==> src/rtl/max7219_pkg.sv <==
// Shared definitions for the MAX7219 receiver: register address map,
// frame geometry and the receiver state encoding.
// No ports; imported by max7219_rx.
package max7219_pkg;

  localparam int FRAME_BITS = 16;
  localparam int COUNT_W    = 5;

  // Bit counter constants kept at counter width so comparisons stay width-exact.
  localparam logic [COUNT_W-1:0] COUNT_MAX      = 5'd31;
  localparam logic [COUNT_W-1:0] COUNT_ONE      = 5'd1;
  localparam logic [COUNT_W-1:0] COUNT_FRAME    = 5'(FRAME_BITS);

  localparam logic [3:0] ADDR_NOOP      = 4'h0;
  localparam logic [3:0] ADDR_DIGIT0    = 4'h1;
  localparam logic [3:0] ADDR_DIGIT1    = 4'h2;
  localparam logic [3:0] ADDR_DIGIT2    = 4'h3;
  localparam logic [3:0] ADDR_DIGIT3    = 4'h4;
  localparam logic [3:0] ADDR_DIGIT4    = 4'h5;
  localparam logic [3:0] ADDR_DIGIT5    = 4'h6;
  localparam logic [3:0] ADDR_DIGIT6    = 4'h7;
  localparam logic [3:0] ADDR_DIGIT7    = 4'h8;
  localparam logic [3:0] ADDR_DECODE    = 4'h9;
  localparam logic [3:0] ADDR_INTENSITY = 4'hA;
  localparam logic [3:0] ADDR_SCANLIM   = 4'hB;
  localparam logic [3:0] ADDR_SHUTDOWN  = 4'hC;
  localparam logic [3:0] ADDR_TEST      = 4'hF;

  typedef enum logic [1:0] {
    ST_WAIT_HIGH = 2'd0,
    ST_IDLE      = 2'd1,
    ST_SHIFT     = 2'd2,
    ST_LATCH     = 2'd3
  } rx_state_t;

endpackage

==> src/rtl/max7219_rx_sync_edge.sv <==
// sync_edge: multi-flop synchronizer for one asynchronous input, with
// single-cycle rise/fall strobes derived from the synchronized value.
// Ports:
//   clock, reset  system clock, synchronous active-high reset
//   async_in      asynchronous input pin
//   sync_out      synchronized copy (STAGES cycles of latency)
//   rise, fall    one-cycle strobes on sync_out transitions (combinational
//                 from registers, so a consumer registering them sees the
//                 pin transition STAGES+1 cycles later)
module sync_edge #(
  parameter int   STAGES    = 2,     // minimum 2
  parameter logic RESET_VAL = 1'b0
) (
  input  logic clock,
  input  logic reset,
  input  logic async_in,
  output logic sync_out,
  output logic rise,
  output logic fall
);

  logic chain_reg [STAGES];
  logic prev_reg;

  genvar gi;
  generate
    for (gi = 0; gi < STAGES; gi++) begin : g_stage
      if (gi == 0) begin : g_first
        always_ff @(posedge clock) begin
          if (reset) chain_reg[gi] <= RESET_VAL;
          else       chain_reg[gi] <= async_in;
        end
      end else begin : g_next
        always_ff @(posedge clock) begin
          if (reset) chain_reg[gi] <= RESET_VAL;
          else       chain_reg[gi] <= chain_reg[gi-1];
        end
      end
    end
  endgenerate

  always_ff @(posedge clock) begin
    if (reset) prev_reg <= RESET_VAL;
    else       prev_reg <= chain_reg[STAGES-1];
  end

  assign sync_out = chain_reg[STAGES-1];
  assign rise     = sync_out & ~prev_reg;
  assign fall     = ~sync_out & prev_reg;

endmodule

==> src/rtl/max7219_rx.sv <==
// max7219_rx: oversampling receiver for the MAX7219 three-wire interface.
// Decodes latched 16-bit frames and keeps a shadow of the display register
// file for loopback / verification of the display driver.
// Ports:
//   clock, reset          system clock, synchronous active-high reset
//   max_sck/max_cs/max_din asynchronous serial pins (CS active low)
//   max_dout              MSB of the shift register (daisy-chain output)
//   rd_addr / rd_data     digit read-back, one cycle registered latency
//   decode_mode, intensity, scan_limit, shutdown, display_test
//                         shadow control registers
//   frame_valid / frame_error  one-cycle pulses per good / short frame
//   last_addr / last_data address and data of the last good frame
module max7219_rx
  import max7219_pkg::*;
#(
  parameter int SYNC_STAGES = 2
) (
  input  logic       clock,
  input  logic       reset,
  input  logic       max_sck,
  input  logic       max_cs,
  input  logic       max_din,
  output logic       max_dout,
  input  logic [2:0] rd_addr,
  output logic [7:0] rd_data,
  output logic [7:0] decode_mode,
  output logic [3:0] intensity,
  output logic [2:0] scan_limit,
  output logic       shutdown,
  output logic       display_test,
  output logic       frame_valid,
  output logic       frame_error,
  output logic [3:0] last_addr,
  output logic [7:0] last_data
);

  // ---------------------------------------------------------------- inputs
  logic sck_sync, sck_rise, sck_fall;
  logic cs_sync, cs_rise, cs_fall;
  logic din_sync, din_rise, din_fall;

  sync_edge #(.STAGES(SYNC_STAGES), .RESET_VAL(1'b0)) u_sck_sync (
    .clock    (clock),
    .reset    (reset),
    .async_in (max_sck),
    .sync_out (sck_sync),
    .rise     (sck_rise),
    .fall     (sck_fall)
  );

  sync_edge #(.STAGES(SYNC_STAGES), .RESET_VAL(1'b0)) u_cs_sync (
    .clock    (clock),
    .reset    (reset),
    .async_in (max_cs),
    .sync_out (cs_sync),
    .rise     (cs_rise),
    .fall     (cs_fall)
  );

  sync_edge #(.STAGES(SYNC_STAGES), .RESET_VAL(1'b0)) u_din_sync (
    .clock    (clock),
    .reset    (reset),
    .async_in (max_din),
    .sync_out (din_sync),
    .rise     (din_rise),
    .fall     (din_fall)
  );

  // Only the SCK rising edge, CS level/edges and the DIN level matter.
  logic unused_sync;
  assign unused_sync = &{1'b0, sck_sync, sck_fall, din_rise, din_fall};

  // ------------------------------------------------------------------- FSM
  rx_state_t            state_reg, state_next;
  logic [COUNT_W-1:0]   count_reg, count_next;
  logic [15:0]          shreg_reg, shreg_next;

  always_ff @(posedge clock) begin
    if (reset) begin
      state_reg <= ST_WAIT_HIGH;
      count_reg <= '0;
      shreg_reg <= '0;
    end else begin
      state_reg <= state_next;
      count_reg <= count_next;
      shreg_reg <= shreg_next;
    end
  end

  always_comb begin
    state_next = state_reg;
    count_next = count_reg;
    shreg_next = shreg_reg;
    case (state_reg)
      // After reset, wait for CS to be seen high so a frame that was in
      // flight when reset hit is dropped rather than half-decoded.
      ST_WAIT_HIGH: begin
        if (cs_sync) state_next = ST_IDLE;
      end
      ST_IDLE: begin
        if (cs_fall) begin
          state_next = ST_SHIFT;
          count_next = '0;
        end
      end
      ST_SHIFT: begin
        // CS rise wins: an SCK edge in the same cycle is dropped.
        if (cs_rise) begin
          state_next = ST_LATCH;
        end else if (sck_rise) begin
          shreg_next = {shreg_reg[14:0], din_sync};
          if (count_reg != COUNT_MAX) count_next = count_reg + COUNT_ONE;
        end
      end
      ST_LATCH: begin
        state_next = ST_IDLE;
      end
      default: begin
        state_next = ST_WAIT_HIGH;
      end
    endcase
  end

  // ---------------------------------------------------------------- decode
  logic       latch_active, frame_long, frame_ok, frame_short;
  logic [3:0] frame_addr;
  logic [7:0] frame_data;

  assign latch_active = (state_reg == ST_LATCH);
  assign frame_long   = (count_reg >= COUNT_FRAME);
  assign frame_ok     = latch_active && frame_long;
  assign frame_short  = latch_active && !frame_long;
  // Longer frames simply leave their newest 16 bits in the shift register.
  assign frame_addr   = shreg_reg[11:8];
  assign frame_data   = shreg_reg[7:0];

  // --------------------------------------------------------- register file
  logic [7:0] digit_reg [8];
  logic [7:0] rd_data_reg;
  logic [7:0] decode_reg;
  logic [3:0] intensity_reg;
  logic [2:0] scan_reg;
  logic       shutdown_reg;
  logic       test_reg;
  logic       valid_reg, error_reg;
  logic [3:0] last_addr_reg;
  logic [7:0] last_data_reg;

  genvar gi;
  generate
    for (gi = 0; gi < 8; gi++) begin : g_digit
      localparam logic [3:0] DIGIT_ADDR = 4'(gi + 1);
      always_ff @(posedge clock) begin
        if (reset)
          digit_reg[gi] <= '0;
        else if (frame_ok && frame_addr == DIGIT_ADDR)
          digit_reg[gi] <= frame_data;
      end
    end
  endgenerate

  always_ff @(posedge clock) begin
    if (reset) rd_data_reg <= '0;
    else       rd_data_reg <= digit_reg[rd_addr];
  end

  always_ff @(posedge clock) begin
    if (reset) begin
      decode_reg    <= '0;
      intensity_reg <= '0;
      scan_reg      <= '0;
      shutdown_reg  <= 1'b1;
      test_reg      <= 1'b0;
      valid_reg     <= 1'b0;
      error_reg     <= 1'b0;
      last_addr_reg <= '0;
      last_data_reg <= '0;
    end else begin
      valid_reg <= frame_ok;
      error_reg <= frame_short;
      if (frame_ok) begin
        last_addr_reg <= frame_addr;
        last_data_reg <= frame_data;
        case (frame_addr)
          ADDR_DECODE:    decode_reg    <= frame_data;
          ADDR_INTENSITY: intensity_reg <= frame_data[3:0];
          ADDR_SCANLIM:   scan_reg      <= frame_data[2:0];
          // Register holds "normal operation" in bit 0; the output is the
          // inverted sense so that reset reads as shut down.
          ADDR_SHUTDOWN:  shutdown_reg  <= ~frame_data[0];
          ADDR_TEST:      test_reg      <= frame_data[0];
          default: ;      // no-op, digits (handled above), 0xD, 0xE
        endcase
      end
    end
  end

  // --------------------------------------------------------------- outputs
  assign max_dout     = shreg_reg[15];
  assign rd_data      = rd_data_reg;
  assign decode_mode  = decode_reg;
  assign intensity    = intensity_reg;
  assign scan_limit   = scan_reg;
  assign shutdown     = shutdown_reg;
  assign display_test = test_reg;
  assign frame_valid  = valid_reg;
  assign frame_error  = error_reg;
  assign last_addr    = last_addr_reg;
  assign last_data    = last_data_reg;

endmodule

==> config.mk <==
export PLATFORM = asap7
export DESIGN_NAME = max7219_rx
export DESIGN_NICKNAME = d
export VERILOG_FILES = /design/src/rtl/max7219_pkg.sv /design/src/rtl/max7219_rx_sync_edge.sv /design/src/rtl/max7219_rx.sv
export SDC_FILE = /design/constraint.sdc
export NUM_CORES = 1
export LEC_CHECK = 0
export BUFFER_PORTS_ARGS = -buffer_cell BUFx2_ASAP7_75t_R
export CAP_MARGIN = 20
export CORE_UTILIZATION = 47
export CORNER = BC
export CTS_BUF_LIST = BUFx16f_ASAP7_75t_R
export CTS_CLUSTER_DIAMETER = 8
export DETAILED_ROUTE_END_ITERATION = 12
export HOLD_SLACK_MARGIN = 2.0
export PLACE_DENSITY = 0.67
export SETUP_SLACK_MARGIN = 15.0
export SLEW_MARGIN = 0
export SYNTH_ARGS = -nofsm -noshare
export SYNTH_HDL_FRONTEND = slang
export SYNTH_SLANG_ARGS = --single-unit
==> constraint.sdc <==
# times in ps, capacitances in fF
create_clock -name clock -period 270 [get_ports clock]
set_clock_uncertainty 5 [all_clocks]
set_input_delay 27 -clock clock [delete_from_list [all_inputs] [get_ports clock]]
set_output_delay 27 -clock clock [all_outputs]
set_load 2 [all_outputs]
==> asap7_excerpts/config.mk <==
# From asap7/config.mk (excerpt)
# The design's config.mk overrides what is set with ?=.
export DONT_USE_CELLS          = *x1p*_ASAP7* *xp*_ASAP7*
export DONT_USE_CELLS          += SDF* ICG*
export PLACE_DENSITY ?= 0.60
export MIN_ROUTING_LAYER       ?= M2
export MIN_CLK_ROUTING_LAYER   ?= M4
export MAX_ROUTING_LAYER       ?= M7
==> asap7_excerpts/tech.lef <==
# From asap7/lef/asap7_tech_1x_201209.lef (excerpt)
LAYER M2
  TYPE ROUTING ;
  DIRECTION HORIZONTAL ;
  WIDTH 0.018 ;
  PITCH 0.045 0.036 ;
END M2
LAYER M3
  TYPE ROUTING ;
  DIRECTION VERTICAL ;
  PITCH 0.036 ;
  WIDTH 0.018 ;
END M3
LAYER M4
  TYPE ROUTING ;
  DIRECTION HORIZONTAL ;
  PITCH 0.048 ;
  WIDTH 0.024 ;
END M4
LAYER M5
  TYPE ROUTING ;
  DIRECTION VERTICAL ;
  PITCH 0.048 ;
  WIDTH 0.024 ;
END M5
LAYER M6
  TYPE ROUTING ;
  DIRECTION HORIZONTAL ;
  PITCH 0.064 ;
  WIDTH 0.032 ;
END M6
LAYER M7
  TYPE ROUTING ;
  DIRECTION VERTICAL ;
  PITCH 0.064 ;
  WIDTH 0.032 ;
  TYPE ROUTING ;
  DIRECTION VERTICAL ;
END M7
# From asap7/lef/asap7sc7p5t_28_R_1x_220121a.lef (excerpt)
SITE asap7sc7p5t
  CLASS CORE ;
  SIZE 0.054 BY 0.270 ;
END asap7sc7p5t
==> asap7_excerpts/setRC.tcl <==
# From asap7/setRC.tcl (excerpt)
# Resistance in kohm and capacitance in fF, per um of wire. Final timing uses extracted values instead.
set_layer_rc -layer M2 -resistance 4.62311E-02 -capacitance 1.84542E-01
set_layer_rc -layer M3 -resistance 3.63251E-02 -capacitance 1.53955E-01
set_layer_rc -layer M4 -resistance 2.03083E-02 -capacitance 1.89434E-01
set_layer_rc -layer M5 -resistance 1.93005E-02 -capacitance 1.71593E-01
set_layer_rc -layer M6 -resistance 1.18619E-02 -capacitance 1.76146E-01
set_layer_rc -layer M7 -resistance 1.25311E-02 -capacitance 1.47030E-01
set_wire_rc -signal -resistance 3.23151E-02 -capacitance 1.73323E-01
set_wire_rc -clock -resistance 5.13971E-02 -capacitance 1.44549E-01
==> asap7_excerpts/cells.lib <==
/* An excerpt, not the whole library; the values are those that the flow read. Cells: for some kinds
   of gate, the type with the most total area after synthesis of the first run. Some cells of the
   worst setup path after layout of the first run are included. Some of that path's arcs have their
   delay table, with only the index points near the path's slews and loads. The other tables are
   samples, cut to their first index points. All files have the units and conditions of the first.
   Everything else is left out. */
/* asap7/lib/NLDM/asap7sc7p5t_OA_RVT_FF_nldm_211120.lib.gz */
library (asap7sc7p5t_OA_RVT_FF_nldm_211120) {
  delay_model : table_lookup;
  capacitive_load_unit (1,ff);
  leakage_power_unit : "1pW";
  time_unit : "1ps";
  voltage_unit : "1V";
  input_threshold_pct_fall : 50;
  input_threshold_pct_rise : 50;
  nom_temperature : 0;
  nom_voltage : 0.77;
  output_threshold_pct_fall : 50;
  output_threshold_pct_rise : 50;
  slew_lower_threshold_pct_fall : 10;
  slew_lower_threshold_pct_rise : 10;
  slew_upper_threshold_pct_fall : 90;
  slew_upper_threshold_pct_rise : 90;
  operating_conditions (PVT_0P77V_0C) {
    process : 1;
    temperature : 0;
    voltage : 0.77;
  }
  lu_table_template (delay_template_7x7_x1) {
    variable_1 : input_net_transition;
    variable_2 : total_output_net_capacitance;
  }
  cell (OAI21x1_ASAP7_75t_R) {
    area : 0.11664;
    leakage_power () {
      value : 91.5746;
    }
    pin (Y) {
      direction : output;
      function : "(!A1 * !A2) + (!B)";
      timing () {
        related_pin : "A2";
        timing_sense : negative_unate;
        timing_type : combinational;
        cell_rise (delay_template_7x7_x1) {
          index_1 ("20, 40, 80, 160");
          index_2 ("0.72, 1.44");
          values ( \
            "10.6223, 12.7978", \
            "13.2696, 15.9262", \
            "17.2274, 20.5181", \
            "23.354, 27.4966" \
          );
        }
      }
    }
    pin (A1) {
      direction : input;
      capacitance : 1.23921;
    }
    pin (A2) {
      direction : input;
      capacitance : 1.07892;
    }
    pin (B) {
      direction : input;
      capacitance : 1.37889;
    }
  }
}
/* asap7/lib/NLDM/asap7sc7p5t_SIMPLE_RVT_FF_nldm_211120.lib.gz */
library (asap7sc7p5t_SIMPLE_RVT_FF_nldm_250407) {
  lu_table_template (delay_template_7x7) {
    variable_1 : input_net_transition;
    variable_2 : total_output_net_capacitance;
  }
  power_lut_template (power_template_7x7) {
    variable_1 : input_transition_time;
    variable_2 : total_output_net_capacitance;
  }
  cell (OR3x1_ASAP7_75t_R) {
    area : 0.08748;
    cell_leakage_power : 72.8067;
    leakage_power () {
      value : 72.8067;
    }
    pin (Y) {
      direction : output;
      function : "(A) + (B) + (C)";
      timing () {
        related_pin : "A";
        timing_sense : positive_unate;
        timing_type : combinational;
        cell_fall (delay_template_7x7) {
          index_1 ("20, 40, 80");
          index_2 ("0.72, 1.44");
          values ( \
            "22.079, 24.6317", \
            "26.5332, 29.1725", \
            "33.1559, 35.8486" \
          );
        }
      }
      timing () {
        related_pin : "C";
        timing_sense : positive_unate;
        timing_type : combinational;
        cell_fall (delay_template_7x7) {
          index_1 ("20, 40, 80");
          index_2 ("2.88, 5.76, 11.52");
          values ( \
            "29.1497, 36.5426, 50.231", \
            "31.9081, 39.4055, 53.1461", \
            "36.1276, 43.787, 57.6517" \
          );
        }
      }
      internal_power () {
        related_pin : "C";
        rise_power (power_template_7x7) {
          index_1 ("5, 10, 20");
          index_2 ("0.72, 1.44");
          values ( \
            "0.327337, 0.338049", \
            "0.319188, 0.327706", \
            "0.311544, 0.319161" \
          );
        }
      }
    }
    pin (A) {
      direction : input;
      capacitance : 0.653695;
    }
    pin (B) {
      direction : input;
      capacitance : 0.613187;
    }
    pin (C) {
      direction : input;
      capacitance : 0.646268;
    }
  }
  cell (OR4x1_ASAP7_75t_R) {
    area : 0.10206;
    pin (Y) {
      direction : output;
      function : "(A) + (B) + (C) + (D)";
      timing () {
        related_pin : "D";
        timing_sense : positive_unate;
        timing_type : combinational;
        cell_fall (delay_template_7x7) {
          index_1 ("5, 10, 20");
          index_2 ("11.52, 23.04");
          values ( \
            "55.1036, 82.0395", \
            "55.8902, 82.8226", \
            "57.4055, 84.3501" \
          );
        }
      }
    }
    pin (A) {
      direction : input;
      capacitance : 0.65693;
    }
    pin (B) {
      direction : input;
      capacitance : 0.613645;
    }
    pin (C) {
      direction : input;
      capacitance : 0.612334;
    }
    pin (D) {
      direction : input;
      capacitance : 0.630443;
    }
  }
}
/* asap7/lib/NLDM/asap7sc7p5t_SEQ_RVT_FF_nldm_220123.lib */
library (asap7sc7p5t_SEQ_RVT_FF_nldm_220123) {
  lu_table_template (delay_template_7x7) {
    variable_1 : input_net_transition;
    variable_2 : total_output_net_capacitance;
  }
  power_lut_template (passive_power_template_7x1) {
    variable_1 : input_transition_time;
  }
  cell (DFFHQNx1_ASAP7_75t_R) {
    area : 0.2916;
    leakage_power () {
      value : 150.698;
    }
    pin (QN) {
      direction : output;
      function : "IQN";
      timing () {
        related_pin : "CLK";
        timing_sense : non_unate;
        timing_type : rising_edge;
        cell_fall (delay_template_7x7) {
          index_1 ("5, 10, 20");
          index_2 ("2.88, 5.76, 11.52");
          values ( \
            "41.5655, 50.4255, 65.2031", \
            "43.095, 51.954, 66.7169", \
            "45.8049, 54.6668, 69.46" \
          );
        }
      }
    }
    pin (CLK) {
      direction : input;
      capacitance : 0.52201;
      internal_power () {
        when : "(!D * !QN)";
        fall_power (passive_power_template_7x1) {
          index_1 ("5, 10");
          values ( \
            "0.729938, 0.724046" \
          );
        }
      }
    }
    pin (D) {
      direction : input;
      capacitance : 0.62135;
    }
    ff (IQN,IQNN) {
      clocked_on : "CLK";
      next_state : "!D";
    }
  }
}
; Use of the excerpt's cells after synthesis of the first run
[synth_cell_usage]
columns = cell_type, n, total_area_um2
row1 = DFFHQNx1, 134, 39.074
row2 = OR3x1, 107, 9.360
row3 = OAI21x1, 73, 8.515
row4 = OR4x1, 6, 0.612
row5 = types not in the excerpt (23), 350, 29.379
row6 = total, 670, 86.941

; Worst setup path after layout of the first run, arc by arc
; With extracted wires. A load is pins plus wire; the timer also models wire resistance, so a delay can differ from the table's value at that load.
[layout_path_start]
path_kind = register -> register
launch_clk_at_ps = 46.9
[layout_path_arcs]
columns = cell_type, arc, edges, wire_delay_in_ps, input_slew_ps, load_cap_fF, arc_delay_ps
row1 = DFFHQNx1, CLK -> QN, rise -> fall, 0.0, 8.6, 10.42, 63.0
row2 = OR3x1, A -> Y, fall -> fall, 0.8, 63.6, 1.39, 32.9
row3 = OR4x1, D -> Y, fall -> fall, 0.1, 13.1, 12.76, 58.3
row4 = OR3x1, C -> Y, fall -> fall, 1.4, 72.4, 9.76, 52.0
row5 = OAI21x1, A2 -> Y, fall -> rise, 1.2, 56.1, 0.92, 15.7
[layout_capture]
t_arrival_ps = 272.3
required_ps = 293.8
path_slack_ps = 21.4

==> metrics.md, run 1 <==
| Metric | Value |
|---|---|
| Worst slack, placed | between 30 and 40 ps |
| TNS Setup | 0 ps |
| Crit path buf inv count | 0 |
| Layout cell share with drive strength beyond 1 | 26.3% |
| Fin crit period | 249 ps |
| CTS max path bufs | 2 |
| Port Buffers | 47 |
| Setup Viol. Count Final | 0 |
| Netlist cell types | 27 |
| Remaining routing DRC violations | 0 |
| WL/cell | 2.09 um |
| Simple logic cell fraction of the synthesized area | about a quarter |
| Fin. max-slew vios | 0 |
| Register area share after synthesis | 44.9% |
| Most common cell after layout, fill and taps aside | DFFHQNx1 |
| CP startpoint | state_reg[0]$_SDFFE_PP0P_ |
| Max VDD drop | 0.00853 V |
| Max_cap viols | 0 |
| Core area | about 180 um2 |
| Design Power | 1.84 mW |
| Overflow after GRT | 0 |
| CP Launch Type | flop |
| RD Place Congestion | 0.564 |
| Ant diodes | 0 |
| DRT Pass-1 Iters | 4 |
| Gr usage total | 8.62% |
| Final instance area | 96.9 um2 |
| Final Net Count | approximately 700 |
| Vias in the first global route | 5362 |
| Inserted Clock Buffers | 17 |
| Synth Cell Area | 86.9 um2 |
| Htree depth | 4 |
| XOR/XNOR share of the synthesized area | 0% |
| Root buffer cell | BUFx16f |
| Yosys warning total | 2 |
| Die Width | 15.6 um |
| Reg2reg path depth | 4 |
| CP Capture Type | flop |
| CP max stage cell | DFFHQNx1 |
| FP Rows | 50 |
| Arrival time worst endpoint | 272 ps |
| Crit Path Category | reg -> reg |
| Fmax | 4020 MHz |
| Most used cell, CP | OR3x1 |
| Tcrit/Tclk final | around 90% |
| Worst setup path end | digit_reg[5][6]$_SDFFCE_PN0P_ |
| Vias | 5870 |
| Routed Antenna Nets | 0 |
| Crit path required time | 294 ps |
| HPWL Detailed | 1.14 mm |
| Critical R2R Capture | digit_reg[5][6]$_SDFFCE_PN0P_ |
| Crit path cell chain | OR3x1 -> OR4x1 -> OR3x1 -> OAI21x1 |
| CP peak stage delay | 63 ps |
| Largest delay share family, worst path | simple AND/OR/NAND/NOR gates |
| Hold Crit Class | in -> reg |
| Adder-Cell Fraction of Synth Area | 0% |
| Clock Sink Count | 134 |
| Status | completed |
| Area grow syn2layout | 11.5% |
| FF-to-FF setup slack | 21 ps |
| Number of flip-flops in the largest register | 64 |
| Final Worst Setup Slack | around 21 ps |
| Complex-gate fraction of the synthesized area | roughly a fifth |
| Final wirelength | 1.69 mm |
| Main combinational cell family by area after synthesis | simple AND/OR/NAND/NOR gates |
| Reg-to-Reg Start | state_reg[0]$_SDFFE_PP0P_ |
| RSZ-0062 raised after global routing | no |
| Syn Area/Cell | approximately 0.13 um2 |
| Vias/cell | 7.25 |
| Die Y | 15.6 um |
| Async SR Flop Fraction | 0% |
| Largest net degree at the start of global routing | 80 |
| Slew HR | 50.4% |
| Ys flop type | DFFHQNx1 |
| Top Ports | 48 |
| Most frequent cells in the layout | DFFHQNx1, OR3x1, INVx1 |
| Reg clk slew, reported paths | 10 ps |
| Die area | roughly 240 um2 |
| Slew of the pin with the lowest slew margin | about 160 ps |
| Final hold vios | 0 |
| Worst-Skew Late Latency | 53 ps |
| Synthesis-stage register bit count | 134 |
| CTS tree | done |
| First-pass GRT wire length | between 2 and 3 mm |
| PD cells | 19000 nW/um2 |
| Area after DPL | approximately 90 um2 |
| Starting Density | 47.5% |
| Leak Pwr | roughly 63 nW |
| Drt first-iter violations | around 170 |
| Syn Nets | 678 |
| Mapped Cells | 670 |
| Number of stages on the worst setup path | 4 |
| Largest fanout on the critical path | 9 |
-- worst min path at each step --
stage                     slack (ps)  depth (start not counted)                                from                                  to
after global placement            28                          1  u_sck_sync.chain_reg[0]$_SDFF_PP0_  u_sck_sync.chain_reg[1]$_SDFF_PP0_
after global routing               4                          4                             max_sck  u_sck_sync.chain_reg[0]$_SDFF_PP0_
after floorplan                   24                          1                              max_cs   u_cs_sync.chain_reg[0]$_SDFF_PP0_
after CTS                          6                          4                             max_din  u_din_sync.chain_reg[0]$_SDFF_PP0_
final                              4                          4                             max_din  u_din_sync.chain_reg[0]$_SDFF_PP0_
after detailed placement          29                          1  u_din_sync.chain_reg[0]$_SDFF_PP0_  u_din_sync.chain_reg[1]$_SDFF_PP0_
-- layer usage --
layer / track usage (%) / routed length, um
M7: 0 / 0
M6: 0 / 0
M5: 1.99 / 33
M4: 2.66 / 111
M3: 17.4 / 845
M2: 19.9 / 702
-- area by class of cell --
class                   count  area [um2]
repair buffers             62        4.72
clock inverters            13       0.758
well taps                 100        2.92
clock buffers              19        6.09
multi-input cells         385        39.1
flip-flops and latches    134        39.1
fillers                   916        86.1
inverters                  97        4.26
-- where the power goes --
group / internal [mW] / leakage, nW / switching [mW] / total (mW)
Sequential: 0.759 / 22.0 / 0.00362 / 0.762
Clock: 0.659 / 6.62 / 0.350 / 1.01
Combinational: 0.0286 / 33.9 / 0.0378 / 0.0664
Total: 1.45 / 62.5 / 0.391 / 1.84
-- worst register-to-register path, stage delays in order, from the launching register on --
cell,delay (ps)
DFFHQNx1,63
OR3x1,34
OR4x1,58
OR3x1,53
OAI21x1,17
-- through the flow --
| stage | hold slack [ps] | util [%] | cells |
|---|---|---|---|
| after floorplan | 24.2 | - | 670 |
| after global placement | 28.1 | 48.9 | 769 |
| after detailed placement | 28.5 | 48.9 | 769 |
| after CTS | 5.93 | 53.0 | 810 |
| after global routing | 3.86 | 53.0 | 810 |
| final | 4.18 | 53.0 | 810 |
-- logic make-up (layout without fill, tap and decap cells) --
| logic type | after synthesis | in the layout |
|---|---|---|
| AND/OR/NAND/NOR | 231 | 231 |
| AO/OA/AOI/OAI | 154 | 154 |
| buffers and inverters | 151 | 191 |
| flip-flops | 134 | 134 |
-- cell usage after synthesis (6+ instances only) --
library cell  number  area share [%]
OA211x2           68             9.1
BUFx6f             6             1.0
INVx1             96             4.8
AND3x1            14             1.4
NAND2x1           62             6.2
OR2x2              9            0.91
OAI21x1           73             9.8
AND2x2             9            0.91
OR3x1            107              11
DFFHQNx1         134              45
OR4x1              6            0.70
BUFx2             39             3.3
BUFx3              8            0.80
NOR2x1            12             1.2
-- what timing repair did --
action                                 in CTS  in global routing
resized for setup                           0                  0
hold buffers                                9                  0
endpoints found under the hold margin       7                  0
setup buffers                               0                  0
Power figures use the tool's default switching activity.
==> run 2, diff against run 1 <==
--- a/config.mk
+++ b/config.mk
@@ -7,13 +7,13 @@
 export LEC_CHECK = 0
 export BUFFER_PORTS_ARGS = -buffer_cell BUFx2_ASAP7_75t_R
 export CAP_MARGIN = 20
-export CORE_UTILIZATION = 47
+export CORE_UTILIZATION = 61
 export CORNER = BC
 export CTS_BUF_LIST = BUFx16f_ASAP7_75t_R
 export CTS_CLUSTER_DIAMETER = 8
 export DETAILED_ROUTE_END_ITERATION = 12
 export HOLD_SLACK_MARGIN = 2.0
-export PLACE_DENSITY = 0.67
+export PLACE_DENSITY = 0.82
 export SETUP_SLACK_MARGIN = 15.0
 export SLEW_MARGIN = 0
 export SYNTH_ARGS = -nofsm -noshare
==> run 2 against run 1 <==
Net effect: cell area down 0.50%; final cell count down 1.6%; non-clock buffer count up 1; routed wire length down 0.47%.
==> metrics.md, run 2 (synthesis gave the netlist of run 1 again) <==
| Metric | Value |
|---|---|
| Core area | 138 um2 (-25%) |
| CTS max path bufs | 2 (unchanged) |
| Number of flip-flops in the largest register | 64 (unchanged) |
| Max VDD drop | 0.00921 V (+8.0%) |
| Vias | 5934 (+1.1%) |
| Fmax | 4040 MHz (+0.37%) |
| Slew HR | 61.1% (+11 points) |
| CTS tree | done |
| Root buffer cell | BUFx16f |
| Setup Viol. Count Final | 0 (unchanged) |
| Fin. max-slew vios | 0 (unchanged) |
| Fin crit period | 248 ps (-0.922 ps) |
| Inserted Clock Buffers | 17 (unchanged) |
| HPWL Detailed | 1.14 mm (-0.63%) |
| DRT Pass-1 Iters | 4 (unchanged) |
| Largest net degree at the start of global routing | 82 (+2.5%) |
| CP Launch Type | flop |
| # resized after CTS | 0 (unchanged) |
| Worst-Skew Late Latency | 48 ps (-6 ps) |
| Reg clk slew, reported paths | 9 ps (-2 ps) |
| Die area | 194 um2 (-20%) |
| FP Rows | 43 (-14%) |
| WL/cell | 2.11 um (+1.2%) |
| Vias/cell | 7.45 (+2.7%) |
| Die Y | 13.9 um (-11%) |
| Final hold vios | 0 (unchanged) |
| WL M2 | 621 um (-12%) |
| Htree depth | 4 (unchanged) |
| Largest fanout on the critical path | 9 (unchanged) |
| Overflow after GRT | 0 (unchanged) |
| Hold buffers post-CTS | 8 (-1) |
| Max_cap viols | 0 (unchanged) |
| TNS Setup | 0 ps (unchanged) |
| M4 WL | 136 um (+23%) |
| Crit Path Category | reg -> reg |
| Final Net Count | 706 (+0.14%) |
| Drt first-iter violations | 173 (+3.0%) |
| Starting Density | 63.0% (+16 points) |
| Status | completed |
| Slew of the pin with the lowest slew margin | 124 ps (-34.3 ps) |
| Hold Crit Class | in -> reg |
| Combinational Power Share | 3.7% (about the same) |
| Design Power | 1.80 mW (-2.0%) |
| Die Width | 13.9 um (-11%) |
| Ant diodes | 0 (unchanged) |
| Leak Pwr | 62.5 nW (about the same) |
| Top Ports | 48 (unchanged) |
| First-pass GRT wire length | 2.64 mm (-2.0%) |
| Net Sw Frac | 21.7% (+0.38 points) |
| RD Place Congestion | 0.582 (+3.2%) |
| Sequential share of power | 42.4% (+0.9 points) |
| Vias in the first global route | 5353 (-0.17%) |
| Port Buffers | 47 (unchanged) |
| P_sw | 0.390 mW (-0.21%) |
| Most frequent cells in the layout | DFFHQNx1, OR3x1, INVx1 |
| Arrival time worst endpoint | 273 ps (about the same) |
| CP Capture Type | flop |
| Post-CTS Setup Bufs | 0 (unchanged) |
| DR WL M3 | 886 um (+4.9%) |
| Clock share of power | 53.9% (-1.0 points) |
| Layout cell share with drive strength beyond 1 | 26.9% (+0.53 points) |
| Gr usage total | 10.7% (+2.1 points) |
| Routed Antenna Nets | 0 (unchanged) |
| PD cells | 18700 nW/um2 (-1.5%) |
| Most common cell after layout, fill and taps aside | DFFHQNx1 |
| Area grow syn2layout | 10.9% |
| P_int | 1.41 mW (-2.4%) |
| RSZ-0062 raised after global routing | no |
| Crit path required time | 295 ps (about the same) |
| Tcrit/Tclk final | 91.7% (-0.34 points) |
| Remaining routing DRC violations | 0 (unchanged) |
| Final wirelength | 1.69 mm (-0.47%) |
| Clock Sink Count | 134 (unchanged) |
## run 2: layout make-up
cell class | count | area [um2]
flip-flops and latches | 134 | 39.1
well taps | 86 | 2.51
inverters | 97 | 4.26
repair buffers | 63 | 4.88
clock buffers | 18 | 5.77
fillers | 683 | 41.5
clock inverters | 14 | 0.846
multi-input cells | 385 | 39.1
## run 2: metrics by stage
step | utilization [%] | cells | area [um2] | setup WS (ps) | hold slack, ps
2_1_floorplan | - | 670 | 86.9 | 79.1 | 24.2
3_3_place_gp | 64.7 | 757 | 89.2 | 36.9 | 28.2
3_5_place_dp | 64.7 | 757 | 89.2 | 32.4 | 28.1
4_1_cts | 69.9 | 797 | 96.4 | 24.5 | 3.09
5_1_grt | 69.9 | 797 | 96.4 | 18.2 | 4.13
6_report | 69.9 | 797 | 96.4 | 22.3 | 5.14
## run 2: routing by layer
layer,vias up,part of all wire (%),GRT usage [%]
M1,2302,-,-
M4,52,8.1,3.08
M2,3230,37,23.2
M7,-,0,0
M3,350,53,22.7
M5,0,2.4,3.21
M6,0,0,0
## run 2: worst max-delay path, stage by stage (launching register included)
cell      delay [ps]
DFFHQNx1          62
OR3x1             33
OR4x1             58
OR3x1             53
OAI21x1           16
## run 2: power by group through the flow
stage	Clock, mW	Combinational [mW]	Sequential, mW
4_1_cts	0.974	0.0663	0.764
3_3_place_gp	0	0.0630	0.782
6_report	0.972	0.0666	0.763
2_1_floorplan	0	0.0571	0.780
5_1_grt	1.00	0.0692	0.762
3_5_place_dp	0	0.0637	0.782
## run 2: final timing paths
kind | from | depth (start not counted) | endpoint | slack (ps)
worst max-delay path | state_reg[0]$_SDFFE_PP0P_ | 4 | digit_reg[5][6]$_SDFFCE_PN0P_ | 22
worst min-delay path | reset | 3 | state_reg[1]$_SDFFE_PP0P_ | 5
worst max register to register | state_reg[0]$_SDFFE_PP0P_ | 4 | digit_reg[5][6]$_SDFFCE_PN0P_ | 22
worst min register to register | u_sck_sync.chain_reg[0]$_SDFF_PP0_ | 1 | u_sck_sync.chain_reg[1]$_SDFF_PP0_ | 25
==> run 3, diff against run 2 <==
--- a/config.mk
+++ b/config.mk
@@ -9,7 +9,6 @@
 export CAP_MARGIN = 20
 export CORE_UTILIZATION = 61
 export CORNER = BC
-export CTS_BUF_LIST = BUFx16f_ASAP7_75t_R
 export CTS_CLUSTER_DIAMETER = 8
 export DETAILED_ROUTE_END_ITERATION = 12
 export HOLD_SLACK_MARGIN = 2.0
==> run 3 against run 2 <==
Net effect: critical path type unchanged; final cell count is 0.75% higher; global-route usage grew 0.077 points; critical endpoint is now digit_reg[5][4]$_SDFFCE_PN0P_; sequential power is 0.5% lower.
==> metrics.md, run 3 (synthesis gave the netlist of run 1 again) <==
| Metric | Value |
|---|---|
| Area after DPL | 89.2 um2 (unchanged) |
| Most common cell after layout, fill and taps aside | DFFHQNx1 |
| Vias | 5914 (-0.34%) |
| Final instance area | 96.0 um2 (-0.47%) |
| Leak Pwr | 61.7 nW (-1.3%) |
| TNS Setup | 0 ps (unchanged) |
| Fin crit period | 249 ps (+1.57 ps) |
| Die Width | 13.9 um (unchanged) |
| M3 Usage GRT | 23.0% (+0.32 points) |
| RSZ-0062 raised after global routing | no |
| Final wirelength | 1.70 mm (+0.95%) |
| Status | completed |
| Inserted Clock Buffers | 17 (unchanged) |
| PD cells | 17600 nW/um2 (-5.6%) |
| Max_cap viols | 0 (unchanged) |
| Setup Viol. Count Final | 0 (unchanged) |
| Reg2reg path depth | 4 (unchanged) |
| Die area | 194 um2 (unchanged) |
| Port Buffers | 47 (unchanged) |
| Fmax | 4010 MHz (-0.63%) |
| Layout cell share with drive strength beyond 1 | 27.6% (+0.75 points) |
| Area grow syn2layout | 10.4% |
| CP max stage cell | DFFHQNx1 |
| Placed cell count | 757 (unchanged) |
| Crit path buf inv count | 0 (unchanged) |
| Final Net Count | 712 (+0.85%) |
| FP Rows | 43 (unchanged) |
| Worst slack, placed | 32.4 ps (unchanged) |
| Arrival time worst endpoint | 291 ps (+18 ps) |
| Vias in the first global route | 5441 (+1.6%) |
| CP Launch Type | flop |
| Hold Path Stages | 5 (+2) |
| Routed Antenna Nets | 0 (unchanged) |
| Max VDD drop | 0.00768 V (-17%) |
| Starting Density | 63.0% (unchanged) |
| Ant diodes | 0 (unchanged) |
| Top Ports | 48 (unchanged) |
| WL M2 | 634 um (+2.1%) |
| GR M4 Demand/Resource | 3.36% (+0.29 points) |
| Hold Crit Class | in -> reg |
| Largest delay share family, worst path | simple AND/OR/NAND/NOR gates |
| Crit path cell chain | OR3x1 -> OR4x1 -> OR3x1 -> OAI21x1 |
| Die Y | 13.9 um (unchanged) |
| Post-CTS Setup Bufs | 0 (unchanged) |
| Clock Sink Count | 134 (unchanged) |
| Core area | 138 um2 (unchanged) |
| CTS max path bufs | 2 (unchanged) |
| M4 WL | 117 um (-14%) |
| Tcrit/Tclk final | 92.3% (+0.58 points) |
| CTS tree | done |
| WL/cell | 2.12 um (+0.20%) |
| First-pass GRT wire length | 2.66 mm (+0.72%) |
| Fin. max-slew vios | 0 (unchanged) |
| Drt first-iter violations | 151 (-13%) |
| Remaining routing DRC violations | 0 (unchanged) |
| Design Power | 1.69 mW (-6.1%) |
| Gr usage total | 10.8% (+0.077 points) |
| CP peak stage delay | 63 ps (about the same) |
| Most used cell, CP | OR3x1 |
| Vias/cell | 7.36 (-1.1%) |
| GR Util M2 | 23.3% (+0.16 points) |
| Root buffer cell | BUFx4 |
| Final Worst Setup Slack | 20.8 ps (-1.57 ps) |
| CP Capture Type | flop |
| Reg clk slew, reported paths | 11 ps (+2 ps) |
| Most frequent cells in the layout | DFFHQNx1, OR3x1, INVx1 |
| Slew of the pin with the lowest slew margin | 122 ps (-2.26 ps) |
| Htree depth | 4 (unchanged) |
| Crit Path Category | reg -> reg |
| Number of flip-flops in the largest register | 64 (unchanged) |
| Slew HR | 61.8% (+0.71 points) |
| Final hold vios | 0 (unchanged) |
| Crit path required time | 311 ps (+16 ps) |
| Number of stages on the worst setup path | 4 (unchanged) |
| Largest fanout on the critical path | 9 (unchanged) |
| Final Non-Filler Cells | 803 (+0.75%) |
| Worst-Skew Late Latency | 65 ps (+17 ps) |
| Largest net degree at the start of global routing | 82 (unchanged) |
| HPWL Detailed | 1.14 mm (unchanged) |
| DR WL M3 | 910 um (+2.7%) |
| DRT Pass-1 Iters | 4 (unchanged) |
| Overflow after GRT | 0 (unchanged) |
| GR peak layer | M2 |
| RD Place Congestion | 0.582 (unchanged) |
## run 3: cell types whose count changed in the layout (fill, tap and decap cells not counted)
cell     change
INVx2       -10
INVx1        -1
BUFx2        +7
BUFx16f     -18
BUFx4f       +6
BUFx10      +16
BUFx4        +1
BUFx24       +1
BUFx12       +4
## run 3: metrics by stage
stage | utilization [%] | hold slack, ps
2_1_floorplan | - | 24.2
3_3_place_gp | 64.7 | 28.2
3_5_place_dp | 64.7 | 28.1
4_1_cts | 69.6 | 6.48
5_1_grt | 69.6 | 4.32
6_report | 69.6 | 7.76
## run 3: worst reg2reg max path: cells and delay by family, from the launching register on
kind	cells	stage delay (ps)
AND/OR/NAND/NOR	3	147
AO/OA/AOI/OAI	1	19
flip-flops	1	63
## run 3: report_power, final
part	internal [mW]	switching, mW
sequential	0.756	0.00366
clock	0.562	0.302
combinational	0.0304	0.0382
total	1.35	0.344
## run 3: layer usage
metal,part of all wire [%],vias to the layer above
M1,-,2313
M2,37,3226
M3,53,330
M4,6.9,45
M5,2.2,0
M6,0,0
M7,0,-
## run 3: what timing repair did
| action | 4_1_cts | 5_1_grt |
|---|---|---|
| hold buffers | 14 | 0 |
| gates resized for setup | 0 | 0 |
| endpoints found under the hold margin | 15 | 0 |
## run 3: worst paths after layout
kind | slack (ps) | from | end
setup / recovery | 21 | state_reg[0]$_SDFFE_PP0P_ | digit_reg[5][4]$_SDFFCE_PN0P_
hold / removal | 8 | max_din | u_din_sync.chain_reg[0]$_SDFF_PP0_
setup reg to reg | 21 | state_reg[0]$_SDFFE_PP0P_ | digit_reg[5][4]$_SDFFCE_PN0P_
hold reg to reg | 26 | u_sck_sync.chain_reg[0]$_SDFF_PP0_ | u_sck_sync.chain_reg[1]$_SDFF_PP0_
## run 3: cell type report
cell class              count  area, um2
clock inverters             3      0.219
repair buffers             69       5.32
well taps                  86       2.51
clock buffers              29       5.51
multi-input cells         385       39.1
inverters                  97       4.26
fillers                   677       42.0
flip-flops and latches    134       39.1
